--- src/rtl/alu_pkg.sv ---
// Shared ALU encodings: opcodes driven into the ALU, main-decoder ALU_OP
// values, R-type FUNCT codes, and the id_ex_stage buffer occupancy states.
package alu_pkg;

    // ALU opcodes as consumed by the ALU
    localparam logic [3:0] ALU_AND = 4'b0000;
    localparam logic [3:0] ALU_OR  = 4'b0001;
    localparam logic [3:0] ALU_ADD = 4'b0010;
    localparam logic [3:0] ALU_SUB = 4'b0110;
    localparam logic [3:0] ALU_SLT = 4'b0111;
    localparam logic [3:0] ALU_NOR = 4'b1100;

    // Main-decoder ALU_OP field
    typedef enum logic [1:0] {
        ALUOP_ADD   = 2'b00,
        ALUOP_SUB   = 2'b01,
        ALUOP_RTYPE = 2'b10,
        ALUOP_SLT   = 2'b11
    } alu_op_e;

    // R-type FUNCT field values
    localparam logic [5:0] FUNCT_ADD = 6'b100000;
    localparam logic [5:0] FUNCT_SUB = 6'b100010;
    localparam logic [5:0] FUNCT_AND = 6'b100100;
    localparam logic [5:0] FUNCT_OR  = 6'b100101;
    localparam logic [5:0] FUNCT_SLT = 6'b101010;
    localparam logic [5:0] FUNCT_NOR = 6'b100111;

    // Occupancy of the two-entry elastic buffer (main register + skid)
    typedef enum logic [1:0] {
        BUF_EMPTY = 2'b00,
        BUF_ONE   = 2'b01,
        BUF_TWO   = 2'b10
    } buf_state_e;

endpackage

--- src/rtl/alu_control.sv ---
// ALU control decode: maps main-decoder ALU_OP plus FUNCT to a 4-bit ALU
// opcode, flagging R-type function codes the ALU does not implement.
module alu_control
    import alu_pkg::*;
(
    input  logic [1:0] alu_op,
    input  logic [5:0] funct,
    output logic [3:0] op,
    output logic       illegal
);

    // Opcode decode; unknown R-type FUNCT falls back to add and raises illegal
    always_comb begin
        op      = ALU_ADD;
        illegal = 1'b0;
        case (alu_op_e'(alu_op))
            ALUOP_ADD: op = ALU_ADD;
            ALUOP_SUB: op = ALU_SUB;
            ALUOP_SLT: op = ALU_SLT;
            ALUOP_RTYPE: begin
                case (funct)
                    FUNCT_ADD: op = ALU_ADD;
                    FUNCT_SUB: op = ALU_SUB;
                    FUNCT_AND: op = ALU_AND;
                    FUNCT_OR:  op = ALU_OR;
                    FUNCT_SLT: op = ALU_SLT;
                    FUNCT_NOR: op = ALU_NOR;
                    default: begin
                        op      = ALU_ADD;
                        illegal = 1'b1;
                    end
                endcase
            end
            default: begin
                op      = ALU_ADD;
                illegal = 1'b0;
            end
        endcase
    end

endmodule

--- src/rtl/id_ex_stage.sv ---
// Decode/execute boundary stage. Decodes the ALU opcode and selects operand B
// on the input side, then holds entries in a two-deep elastic buffer whose
// main register drives the ALU-facing outputs directly.
module id_ex_stage
    import alu_pkg::*;
#(
    parameter int DATA_W = 32,
    parameter int ADDR_W = 5
) (
    input  logic              CLK,
    input  logic              RST,
    input  logic              IN_VALID,
    output logic              IN_READY,
    input  logic [DATA_W-1:0] RS_DATA,
    input  logic [DATA_W-1:0] RT_DATA,
    input  logic [15:0]       IMM,
    input  logic              ALU_SRC,
    input  logic [1:0]        ALU_OP,
    input  logic [5:0]        FUNCT,
    input  logic [ADDR_W-1:0] RD_ADDR,
    input  logic              REG_WRITE,
    input  logic              FLUSH,
    output logic              OUT_VALID,
    input  logic              OUT_READY,
    output logic [DATA_W-1:0] A,
    output logic [DATA_W-1:0] B,
    output logic [3:0]        OP,
    output logic [ADDR_W-1:0] WB_ADDR,
    output logic              WB_EN,
    output logic              ILLEGAL
);

    typedef struct packed {
        logic [DATA_W-1:0] a;
        logic [DATA_W-1:0] b;
        logic [3:0]        op;
        logic [ADDR_W-1:0] wb_addr;
        logic              wb_en;
        logic              illegal;
    } entry_t;

    localparam entry_t RESET_ENTRY = '{
        a:       '0,
        b:       '0,
        op:      ALU_ADD,
        wb_addr: '0,
        wb_en:   1'b0,
        illegal: 1'b0
    };

    logic [3:0] dec_op;
    logic       dec_illegal;
    entry_t     new_entry;
    entry_t     main_q;
    entry_t     skid_q;
    buf_state_e state_q;
    logic       out_valid_q;
    logic       in_ready_q;
    logic       in_fire;
    logic       out_fire;

    alu_control u_alu_control (
        .alu_op  (ALU_OP),
        .funct   (FUNCT),
        .op      (dec_op),
        .illegal (dec_illegal)
    );

    assign in_fire  = IN_VALID & in_ready_q;
    assign out_fire = out_valid_q & OUT_READY;

    // Assemble the incoming entry: sign-extended immediate or RT as operand B
    always_comb begin
        new_entry         = RESET_ENTRY;
        new_entry.a       = RS_DATA;
        new_entry.b       = ALU_SRC ? {{(DATA_W-16){IMM[15]}}, IMM} : RT_DATA;
        new_entry.op      = dec_op;
        new_entry.wb_addr = RD_ADDR;
        new_entry.wb_en   = REG_WRITE & ~dec_illegal;
        new_entry.illegal = dec_illegal;
    end

    // Buffer control: IN_READY is registered, so the skid absorbs the one
    // entry that can arrive while the main register is stalled
    always_ff @(posedge CLK or posedge RST) begin
        if (RST) begin
            state_q     <= BUF_EMPTY;
            out_valid_q <= 1'b0;
            in_ready_q  <= 1'b1;
            main_q      <= RESET_ENTRY;
            skid_q      <= RESET_ENTRY;
        end else if (FLUSH) begin
            state_q     <= BUF_EMPTY;
            out_valid_q <= 1'b0;
            in_ready_q  <= 1'b1;
        end else begin
            case (state_q)
                BUF_EMPTY: begin
                    if (in_fire) begin
                        main_q      <= new_entry;
                        state_q     <= BUF_ONE;
                        out_valid_q <= 1'b1;
                    end
                end
                BUF_ONE: begin
                    case ({in_fire, out_fire})
                        2'b11: main_q <= new_entry;
                        2'b01: begin
                            state_q     <= BUF_EMPTY;
                            out_valid_q <= 1'b0;
                        end
                        2'b10: begin
                            skid_q     <= new_entry;
                            state_q    <= BUF_TWO;
                            in_ready_q <= 1'b0;
                        end
                        default: state_q <= BUF_ONE;
                    endcase
                end
                BUF_TWO: begin
                    if (out_fire) begin
                        main_q     <= skid_q;
                        state_q    <= BUF_ONE;
                        in_ready_q <= 1'b1;
                    end
                end
                default: begin
                    state_q     <= BUF_EMPTY;
                    out_valid_q <= 1'b0;
                    in_ready_q  <= 1'b1;
                end
            endcase
        end
    end

    assign IN_READY  = in_ready_q;
    assign OUT_VALID = out_valid_q;
    assign A         = main_q.a;
    assign B         = main_q.b;
    assign OP        = main_q.op;
    assign WB_ADDR   = main_q.wb_addr;
    assign WB_EN     = main_q.wb_en;
    assign ILLEGAL   = main_q.illegal;

endmodule
--- config.mk ---
export PLATFORM = asap7
export DESIGN_NAME = id_ex_stage
export DESIGN_NICKNAME = d
export VERILOG_FILES = /design/src/rtl/alu_pkg.sv /design/src/rtl/alu_control.sv /design/src/rtl/id_ex_stage.sv
export SDC_FILE = /design/constraint.sdc
export NUM_CORES = 1
export LEC_CHECK = 0
export ABC_AREA = 1
export BUFFER_PORTS_ARGS = -buffer_cell BUFx2_ASAP7_75t_R
export CAP_MARGIN = 0
export CORE_ASPECT_RATIO = 2
export CORE_MARGIN = 1
export CORE_UTILIZATION = 45
export CORNER = WC
export CTS_CLUSTER_SIZE = 12
export DETAILED_ROUTE_END_ITERATION = 12
export PLACE_DENSITY_LB_ADDON = 0.2
export SLEW_MARGIN = 20
export SYNTH_ARGS = -nofsm -noshare
export SYNTH_HDL_FRONTEND = slang
export SYNTH_SLANG_ARGS = --single-unit
--- constraint.sdc ---
# times in ps, capacitances in fF
create_clock -name CLK -period 1755 [get_ports CLK]
set_clock_uncertainty 10 [all_clocks]
set_input_delay 438.75 -clock CLK [delete_from_list [all_inputs] [get_ports CLK]]
set_output_delay 438.75 -clock CLK [all_outputs]
set_load 10 [all_outputs]
== Word-level counts from Yosys, hierarchy flattened ==
Index checks and enable logic that the tools add are counted.

* Register bits: 154
* Output and inout bits: 77

* Reductions and logical operators: 9
* Mux-type cells: 22
* Equality and inequality tests: 24
* Bitwise logic cells: 5

{| class="wikitable"
|+ Operators by type and width
! cell !! number
|-
| $mux 75 || 3
|-
| $pmux 75 s3 || 1
|-
| $eq 6x6->1 const B || 6
|-
| $mux 32 || 1
|-
| $pmux 4 s5 || 1
|-
| $pmux 4 s4 || 1
|-
| $ne 3x3->1 const B || 4
|-
| $pmux 2 s3 || 2
|-
| $reduce_and 3->1 || 4
|-
| $eq 2x2->1 const B || 5
|-
| $mux 1 || 8
|-
| $ne 2x2->1 const B || 4
|-
| $eq 2x1->1 const B || 3
|-
| $mux 2 || 3
|-
| $pmux 1 s3 || 2
|-
| $reduce_or 6->1 || 1
|-
| $reduce_and 5->1 || 1
|-
| $logic_not 2->1 || 2
|-
| $and 1x1->1 || 3
|-
| $ne 3x2->1 const B || 1
|-
| $reduce_bool 3->1 || 1
|-
| $ne 2x1->1 const B || 1
|-
| $not 1->1 || 2
|}

== Depth between registers and ports, before layout ==
Gate-level depths: netlist (run 1).

* Depth in word-level cells: 8
* Mapped depth: 9

== Modules after synthesis ==
Synthesis (run 1) repeated with hierarchy kept, for this count alone.

* Cells, all modules: 1077
* Area total of the unflattened synthesis: 147.972 um2

{| class="wikitable"
|+ By module, submodules not included
! module !! times used !! area each (um2) !! sequential area each (um2) !! cells each
|-
| id_ex_stage || 1 || 143.278 || 58.378 || 1032
|-
| alu_control || 1 || 4.695 || 0.000 || 45
|}

== Worst setup path before layout (run 1) ==
Ideal clock, no wire load.

* Kind: input-to-reg
* Start: input port OUT_READY
* End: register skid_q[8] (netlist name)
* Stages: 8
* Path slack: 998.8 ps
* Path buffers: 2
* Arrival time: 707.8 ps
* Cells stage by stage: NAND2x1 > INVx2 > NOR2x1 > AND2x2 > BUFx2 > BUFx2 > OAI21x1 > OAI21x1

* Cells in the longest elaborated chain, start to end: 3

{| class="wikitable"
|+ Ends and longest elaborated chain
! what !! line !! RTL
|-
| from (decl) || id_ex_stage.sv:24 || <nowiki>input logic OUT_READY,</nowiki>
|-
| $and 1x1->1 || id_ex_stage.sv:70 || <nowiki>assign out_fire = out_valid_q & OUT_READY;</nowiki>
|-
| $eq 2x2->1 || id_ex_stage.sv:106 || <nowiki>case ({in_fire, out_fire})</nowiki>
|-
| $reduce_and 3->1 (no line) || - ||
|-
| to (signal assigned) || id_ex_stage.sv:113 || <nowiki>skid_q <= new_entry;</nowiki>
|-
| to (decl) || id_ex_stage.sv:55 || <nowiki>entry_t skid_q;</nowiki>
|}

No other way between the ends.
A chain may end at the register's enable or synchronous reset.

== Worst setup path in the final report (run 1) ==
* Start: input port FLUSH
* End: register main_q (netlist bit B[26])

* Cells in the longest elaborated chain, start to end: 2

{| class="wikitable"
|+ Ends and longest elaborated chain
! what !! line !! RTL
|-
| from (decl) || id_ex_stage.sv:22 || <nowiki>input logic FLUSH,</nowiki>
|-
| $not 1->1 (no line) || - ||
|-
| $reduce_and 5->1 (no line) || - ||
|-
| to (signal assigned) || id_ex_stage.sv:100 || <nowiki>main_q <= new_entry;</nowiki>
|-
| to (signal assigned) || id_ex_stage.sv:107 || <nowiki>2'b11: main_q <= new_entry;</nowiki>
|-
| to (signal assigned) || id_ex_stage.sv:122 || <nowiki>main_q <= skid_q;</nowiki>
|-
| to (decl) || id_ex_stage.sv:54 || <nowiki>entry_t main_q;</nowiki>
|}

No other way between the ends.

==> results of run 1 <==
[synthesized netlist by cell type, types with 2 or more instances]
| master | n | area share |
|---|---|---|
| AND2x2 | 20 | 0.015 |
| AO21x1 | 219 | 0.16 |
| AOI21x1 | 38 | 0.038 |
| BUFx2 | 38 | 0.024 |
| BUFx3 | 13 | 0.0098 |
| DFFASRHQNx1 | 154 | 0.50 |
| INVx1 | 92 | 0.035 |
| INVx2 | 3 | 0.0015 |
| NAND2x1 | 19 | 0.014 |
| NAND3x1 | 2 | 0.0028 |
| NOR2x1 | 219 | 0.16 |
| NOR3x1 | 4 | 0.0055 |
| OA21x2 | 4 | 0.0035 |
| OAI21x1 | 12 | 0.012 |
| OR2x2 | 2 | 0.0015 |
| OR3x1 | 2 | 0.0015 |
| OR4x1 | 2 | 0.0018 |
[flip-flops by register name, indices dropped and copies added (netlist names)]
name / flops
A: 32
B: 32
ILLEGAL: 1
IN_READY: 1
OP: 4
OUT_VALID: 1
WB_ADDR: 5
WB_EN: 1
skid_q: 75
state_q: 2
[cells in the final DEF (no fill, tap or decap), types with 2 or more instances in the layout]
| cell type | count |
|---|---|
| AO21x1 | 219 |
| TIEHIx1 | 154 |
| OR2x2 | 2 |
| OAI21x1 | 12 |
| NOR2x1 | 219 |
| NAND3x1 | 2 |
| INVx4 | 4 |
| BUFx2 | 182 |
| BUFx10 | 4 |
| OA21x2 | 4 |
| AOI21x1 | 38 |
| BUFx16f | 18 |
| INVx2 | 3 |
| OR4x1 | 2 |
| INVx1 | 90 |
| NOR3x1 | 4 |
| OR3x1 | 2 |
| NAND2x1 | 19 |
| BUFx3 | 6 |
| BUFx8 | 5 |
| BUFx5 | 3 |
| AND2x2 | 20 |
| DFFASRHQNx1 | 154 |
[metrics by stage]
step                power (W)  utilization  hold slack [ps]  setup slack, ps
floorplan            0.000343            -             68.9              365
global placement     0.000379        0.543             73.3              734
detailed placement   0.000380        0.543             73.4              717
CTS                  0.000482        0.572             73.3              828
global route         0.000495        0.575             76.7              799
finish               0.000479        0.575             74.2              809
[worst max-delay path by stage]
stage	endpoint	slack [ps]	cells after the start
after floorplan	IN_READY	365	1
after global placement	B[24]	734	9
after detailed placement	B[28]	717	9
after CTS	B[28]	828	9
after global routing	B[28]	799	9
final	B[26]	809	9
[worst register-to-register path, stage delays in order (launching register included)]
cell         delay, ps
DFFASRHQNx1        113
INVx1               36
NAND2x1             24
BUFx3               77
INVx4              125
BUFx2              157
NOR2x1              65
AO21x1              44
AOI21x1             19
[power groups by stage]
stage | Combinational (W) | Clock [W] | Sequential (W)
2_1_floorplan | 0.000177 | 0 | 0.000166
3_5_place_dp | 0.000212 | 0 | 0.000168
5_1_grt | 0.000221 | 0.000104 | 0.000169
4_1_cts | 0.000213 | 0.000102 | 0.000167
3_3_place_gp | 0.000211 | 0 | 0.000168
6_report | 0.000212 | 0.000101 | 0.000167
[layer usage]
layer / global-route usage / routed length (um) / vias up
M1: - / - / 3166
M2: 0.185 / 859 / 4420
M3: 0.184 / 1200 / 367
M4: 0.0367 / 196 / 78
M5: 0.0308 / 85 / 0
M6: 0 / 0 / 0
M7: 0 / 0 / -
[final cells by class]
class                   instances  area (um2)
fillers                      1389         108
inverters                      95        4.29
well taps                     166        4.84
flip-flops and latches        154        58.4
clock inverters                 3       0.248
tie cells                     154        6.74
repair buffers                189        14.5
multi-input cells             547        49.9
clock buffers                  29        7.12
[kinds of logic (layout without fill, tap and decap cells)]
family	count (synthesis)	count (layout)	share of synthesized area
and+or+nand+nor	272	272	0.208
AOI/OAI and AO/OA	275	275	0.220
DFF	154	154	0.501
other	1	154	0.000376
buffers and inverters	146	316	0.0696
==> metrics.txt, run 1 <==
DRC Markers=0; minimum clock period=roughly 950 ps; Final #Nets=1258; cell count after placement=approximately 1.3k; IO Pins=177; critical path peak fanout=63; Max-Cap Viols=0; drt pass-1 iters=3; die area=between 300 and 400 um2; share of power burned in registers=0.348; Final Setup Violations=0; CP Class=in2reg; H-Tree Level Count=4; most frequent CP cell=AOI21x1; Mapped Cells=848; FF+latch count, synth=~150; CTS root buf=BUFx8; Slew Limit Headroom=0.228; sequential share of the synthesized area=0.501; RSZ-0062 raised after global routing=false; CP max stage delay=roughly 130 ps; crit start category=input pin; Worst EP required=1809 ps; crit path cell chain=BUFx2 -> INVx1 -> OA21x2 -> OAI21x1 -> AOI21x1 -> BUFx3 -> BUFx5 -> NOR2x1 -> AOI21x1; drt via density=roughly 6.0; combinational group share of total power=0.442; Net Sw Power=0.000199 W; Main synth FF type=DFFASRHQNx1; status=complete, no violations; vias=roughly 8.0k; Initial Util=0.458; clk slew on worst S/H paths=roughly 18 ps; Routability Congestion=between 0.5 and 0.6; core area=roughly 250 um2; Clock Latency Late Sink=around 110 ps; cell count of the worst hold path=1; dpl cell area=approximately 140 um2; vias in the first global route=7698; total CTS buffers=17; setup repair bufs after CTS=0; Worst R2R Setup Slack=1046 ps; # port buffers=between 150 and 200; worst vdd ir=around 1.3 mV; routed wire length=2340 um; P_int=approximately 0.00028 W; Worst Tran Pin Value=around 250 ps; GR Overflow Total=0; standard-cell row count=83; first-pass GRT wire length=around 3800 um; CTS Sinks=between 150 and 200; R2R cell count=8; post-route insts no fill=~1.3k; final worst-path cycle share=0.539; Hold Buf Count CTS=0; Clock Path Buffers=2; ys async rst share=1.00; crit path buf inv count=4; mean area per synthesized cell=0.137 um2; GRT Overall Usage=0.0890; cell area after layout=around 150 um2; LEAKAGE=~1300 nW; Clk pwr share=0.210; RR Endpoint=B[27]; switching portion of total power=0.416; Post-DRT Antenna Nets=0; reg-to-reg startpoint=state_q[1]; PD cells=approximately 3300 nW/um2; CP Launch Point=FLUSH; Hold Crit Class=reg2reg; largest net degree at the start of global routing=69; die extent in y=between 20 and 25 um; die width=13.4 um; Max Clock Freq=roughly 1.1 GHz; CP endpoint kind=flip-flop; WHS Endpoint=skid_q[8]; Wirelength per Cell=about 1.7 um; diodes inserted=0; Yosys Warn Count=1; pins over their slew limit=0; slowest CP cell=BUFx3; Syn-to-layout area delta=25.4%; HPWL Detailed=around 1700 um; WP data arrival=1000 ps; layout cell share with drive strength beyond 1=0.216; Post-CTS Resized=0; CTS tree=built; drt first-iter violations=86; Final Hold Fails=0; synthesized cell area=between 100 and 150 um2; cell family with most CP delay=buffers and inverters; Worst Hold Launch=skid_q[8]; number of distinct library cells after synthesis=22; Setup TNS=0 ps
Power figures use the tool's default switching activity.
==> run 2: changes to the inputs <==
Clock period 1755 ps to 780 ps, I/O delays scaled along.
==> metrics.txt, run 2 (synthesis results as in run 1) <==
PD cells=7370 nW/um2 (+120%); vias=8139 (+1.3%); Post-DRT Antenna Nets=0 (unchanged); crit path buf inv count=2 (-2); routed wire length=2370 um (+1.2%); Hold Buf Count CTS=0 (unchanged); setup repair bufs after CTS=0 (unchanged); Post-CTS Resized=0 (unchanged); H-Tree Level Count=4 (unchanged); worst setup slack after layout=210 ps (-600 ps); Hold Crit Class=reg2reg; CTS Sinks=154 (unchanged); # port buffers=176 (unchanged); cell area after layout=146 um2 (about the same); Setup TNS=0 ps (unchanged); standard-cell row count=83 (unchanged); CP Class=reg2reg; slowest CP cell=DFFASRHQNx1; GR Overflow Total=0 (unchanged); Max-Cap Viols=0 (unchanged); Most flops, register=skid_q; Wirelength per Cell=1.76 um (+0.90%); clk slew on worst S/H paths=19 ps (about the same); CTS root buf=BUFx8; Final #Nets=1262 (+0.32%); DRC Markers=0 (unchanged); Slew Limit Headroom=0.176 (-0.0520); commonest cells after routing, fill and taps aside=219 x NOR2x1, 219 x AO21x1, 187 x BUFx2; dpl cell area=139 um2 (+0.46%); RSZ-0062 raised after global routing=false; GRT Overall Usage=0.0906 (+0.00165); Place WS=150 ps (-567 ps); drt first-iter violations=176 (+100%); post-route insts no fill=1341 (+0.30%); Clock Path Buffers=2 (unchanged); IO Pins=177 (unchanged); Final Setup Violations=0 (unchanged); pins over their slew limit=0 (unchanged); largest net degree at the start of global routing=83 (+20%); Worst Tran Pin Value=264 ps (+16.6 ps); die extent in y=24.8 um (unchanged); layout cell share with drive strength beyond 1=0.219 (+0.00267); diodes inserted=0 (unchanged); CTS tree=built; core area=254 um2 (unchanged); Syn-to-layout area delta=25.4% (about the same); total CTS buffers=17 (unchanged); vias in the first global route=7791 (+1.2%); Initial Util=0.458 (unchanged); LEAKAGE=1300 nW (about the same); drt via density=6.07 (+1.0%); max FFs per register=75 (unchanged); die area=331 um2 (unchanged); status=complete, no violations; cell family with most CP delay=compound AO/OA/AOI/OAI gates; Routability Congestion=0.551 (+0.31%); Worst R2R Setup Slack=210 ps (-836 ps); final core occ=0.574 (about the same); crit path cell chain=INVx1 -> NAND2x1 -> OAI21x1 -> AOI21x1 -> BUFx5 -> NOR2x1 -> AOI21x1; CP max stage delay=106 ps (-19 ps); CP endpoint kind=flip-flop; Clock Latency Late Sink=117 ps (+2 ps); worst vdd ir=3.28 mV (+150%); Worst EP required=846 ps (-964 ps); Final Hold Fails=0 (unchanged); HPWL Detailed=1690 um (+2.3%); die width=13.4 um (unchanged); critical path peak fanout=34 (-46%); minimum clock period=570 ps; drt pass-1 iters=3 (unchanged); WP data arrival=636 ps (-364 ps); cell count after placement=1309 (+0.46%); Max Clock Freq=between 1.5 and 2 GHz; most frequent CP cell=AOI21x1; final worst-path cycle share=0.731; crit start category=flip-flop; first-pass GRT wire length=3860 um (+1.6%)
[run 2: cell types whose count changed in the layout (fill, tap and decap cells not counted)]
cell	previous run	this run
BUFx10	4	3
BUFx16f	18	16
BUFx2	182	187
BUFx3	6	1
BUFx5	3	2
BUFx6f	0	4
INVx4	4	5
INVx5	0	2
INVx6	0	1
[run 2: per-layer routing]
metal / vias to the layer above / wire length (um) / GRT usage
M7: - / 0 / 0
M6: 0 / 0 / 0
M5: 0 / 81 / 0.0301
M4: 82 / 187 / 0.0326
M3: 394 / 1230 / 0.189
M2: 4489 / 872 / 0.192
M1: 3174 / - / -
[run 2: per-stage QoR]
| step | hold slack, ps | total power, W |
|---|---|---|
| floorplan | 68.9 | 0.000770 |
| global placement | 72.6 | 0.000852 |
| detailed placement | 73.6 | 0.000855 |
| CTS | 73.5 | 0.00108 |
| global route | 76.4 | 0.00111 |
| finish | 72.1 | 0.00108 |
[run 2: cell type report]
cell class | instances | area, um2
fill | 1417 | 108
sequential | 154 | 58.4
multi-input combinational | 547 | 49.9
timing repair buffer | 193 | 14.5
tie | 154 | 6.74
clock buffer | 25 | 6.69
tap | 166 | 4.84
inverter | 95 | 4.32
clock inverter | 7 | 0.627
[run 2: power breakdown]
part | internal [W] | switching, W
sequential | 0.000316 | 0.0000587
combinational | 0.000161 | 0.000314
clock | 0.000145 | 0.0000797
[run 2: worst paths after layout]
check | start | to | cells after the start
worst max-delay path | state_q[1] | B[24] | 7
worst min-delay path | skid_q[8] | skid_q[8] | 1
worst max register to register | state_q[1] | B[24] | 7
worst min register to register | skid_q[8] | skid_q[8] | 1
max in group asynchronous | RST | skid_q[65] | 3
min in group asynchronous | RST | B[26] | 2
==> run 3: changes to the inputs <==
Clock period 780 ps to 520 ps, I/O delays scaled along.
==> metrics.txt, run 3 (synthesis results as in run 1) <==
Clock Latency Late Sink=116 ps (about the same); Post-DRT Antenna Nets=0 (unchanged); drt via density=5.96 (-1.7%); die area=331 um2 (unchanged); Net Sw Power=0.000673 W (+49%); cell family with most CP delay=buffers and inverters; post-route insts no fill=1368 (+2.0%); die width=13.4 um (unchanged); Slew Limit Headroom=0.325 (+0.149); share of power burned in registers=0.349 (about the same); Setup TNS=0 ps (unchanged); clk slew on worst S/H paths=19 ps (about the same); WP data arrival=556 ps (-80 ps); global routing usage on M4=0.0336 (+0.00109); P_int=0.000940 W (+51%); Initial Util=0.458 (unchanged); Worst Tran Pin Value=216 ps (-47.6 ps); global routing's busiest layer=M3; Hold Buf Count CTS=0 (unchanged); minimum clock period=468 ps (-102 ps); CTS Sinks=154 (unchanged); crit path cell chain=NAND2x1 -> BUFx3 -> BUFx3 -> NOR2x1 -> AO21x1 -> AO21x1; die extent in y=24.8 um (unchanged); first-pass GRT wire length=3820 um (-1.2%); Clk pwr share=0.204 (-0.005); CP Class=reg2reg; switching portion of total power=0.417 (-0.00366); drt first-iter violations=212 (+20%); CTS root buf=BUFx8; Syn-to-layout area delta=28.0%; Max-Cap Viols=0 (unchanged); Final Setup Violations=0 (unchanged); GR Overflow Total=0 (unchanged); Wirelength per Cell=1.70 um (-3.6%); HPWL Detailed=1780 um (+5.0%); Max Clock Freq=2.14 GHz (+22%); layout cell share with drive strength beyond 1=0.236 (+0.0175); Critical Path Stages=6 (-1); CP endpoint kind=flip-flop; Hold Crit Class=in2async; critical path peak fanout=20 (-41%); total CTS buffers=17 (unchanged); # port buffers=176 (unchanged); pins over their slew limit=0 (unchanged); CP max stage delay=116 ps (+9 ps); IO Pins=177 (unchanged); combinational group share of total power=0.447 (+0.005); slowest CP cell=DFFASRHQNx1; Post-CTS Resized=0 (unchanged); Most flops, register=skid_q; worst vdd ir=4.76 mV (+45%); vias in the first global route=7965 (+2.2%); setup repair bufs after CTS=0 (unchanged); H-Tree Level Count=4 (unchanged); FILL cells=1363 (-3.8%); largest net degree at the start of global routing=69 (-17%); DRC Markers=0 (unchanged); vias=8160 (+0.26%); GR Layer Usage M3=0.188 (-0.00117); Multi-input gate area=49.9 um2 (unchanged); core area=254 um2 (unchanged); CTS tree=built; M2 Usage GRT=0.180 (-0.0120); Sequential Area=58.4 um2 (unchanged); Clock Path Buffers=2 (unchanged); status=complete, no violations; Worst EP required=608 ps (-238 ps); crit path buf inv count=2 (unchanged); standard-cell row count=83 (unchanged); LEAKAGE=1400 nW (+7.7%); routed wire length=2330 um (-1.6%); cell count after placement=1336 (+2.1%); max FFs per register=75 (unchanged); RSZ-0062 raised after global routing=false; PD cells=10800 nW/um2 (+47%); Routability Congestion=0.552 (about the same); Final #Nets=1289 (+2.1%); final worst-path cycle share=0.900 (+0.169); R2R cell count=6 (-1); commonest cells after routing, fill and taps aside=219 x NOR2x1, 219 x AO21x1, 196 x BUFx2; drt pass-1 iters=4 (+1); crit start category=flip-flop; GRT Overall Usage=0.0898 (-0.000831); diodes inserted=0 (unchanged); Final Hold Fails=0 (unchanged)
run 3: changes by cell type in the layout (fill, tap and decap cells not counted), sizes merged:
| cell | change |
|---|---|
| BUF | +30 |
| INV | -3 |
run 3: cell type report:
| type | count | area share |
|---|---|---|
| flip-flops and latches | 154 | 0.392 |
| multi-input cells | 547 | 0.335 |
| repair buffers | 220 | 0.119 |
| clock buffers | 28 | 0.0459 |
| tie cells | 154 | 0.0452 |
| well taps | 166 | 0.0325 |
| inverters | 95 | 0.0290 |
| clock inverters | 4 | 0.00205 |
run 3: through the flow:
stage               power, W  cell area (um2)  utilization  worst slack, ps  hold slack, ps
floorplan            0.00115              123            -             55.0            68.9
global placement     0.00129              142        0.558             32.9            71.6
detailed placement   0.00129              142        0.558             23.3            72.5
CTS                  0.00162              149        0.587             54.2            33.7
global route         0.00167              149        0.587             34.5            28.5
finish               0.00161              149        0.587             52.0            31.5
run 3: power groups by stage:
stage	clock, W	sequential (W)	combinational (W)
4_1_cts	0.000334	0.000564	0.000727
5_1_grt	0.000344	0.000572	0.000752
3_5_place_dp	0	0.000567	0.000725
6_report	0.000330	0.000563	0.000722
3_3_place_gp	0	0.000566	0.000720
2_1_floorplan	0	0.000557	0.000597
run 3: worst paths after layout:
check | endpoint | slack, ps | from
max in group asynchronous | skid_q[19] | 285 | RST
min in group CLK | skid_q[43] | 37 | RS_DATA[0]
max | A[20] | 52 | state_q[0]
max reg2reg | A[20] | 52 | state_q[0]
min | WB_ADDR[4] | 31 | RST
min reg2reg | skid_q[9] | 72 | skid_q[9]
run 3: metal layers:
layer / up-vias / wire [um]
M1: 3228 / -
M3: 367 / 1190
M2: 4475 / 840
M6: 0 / 0
M5: 0 / 107
M4: 90 / 190
M7: - / 0
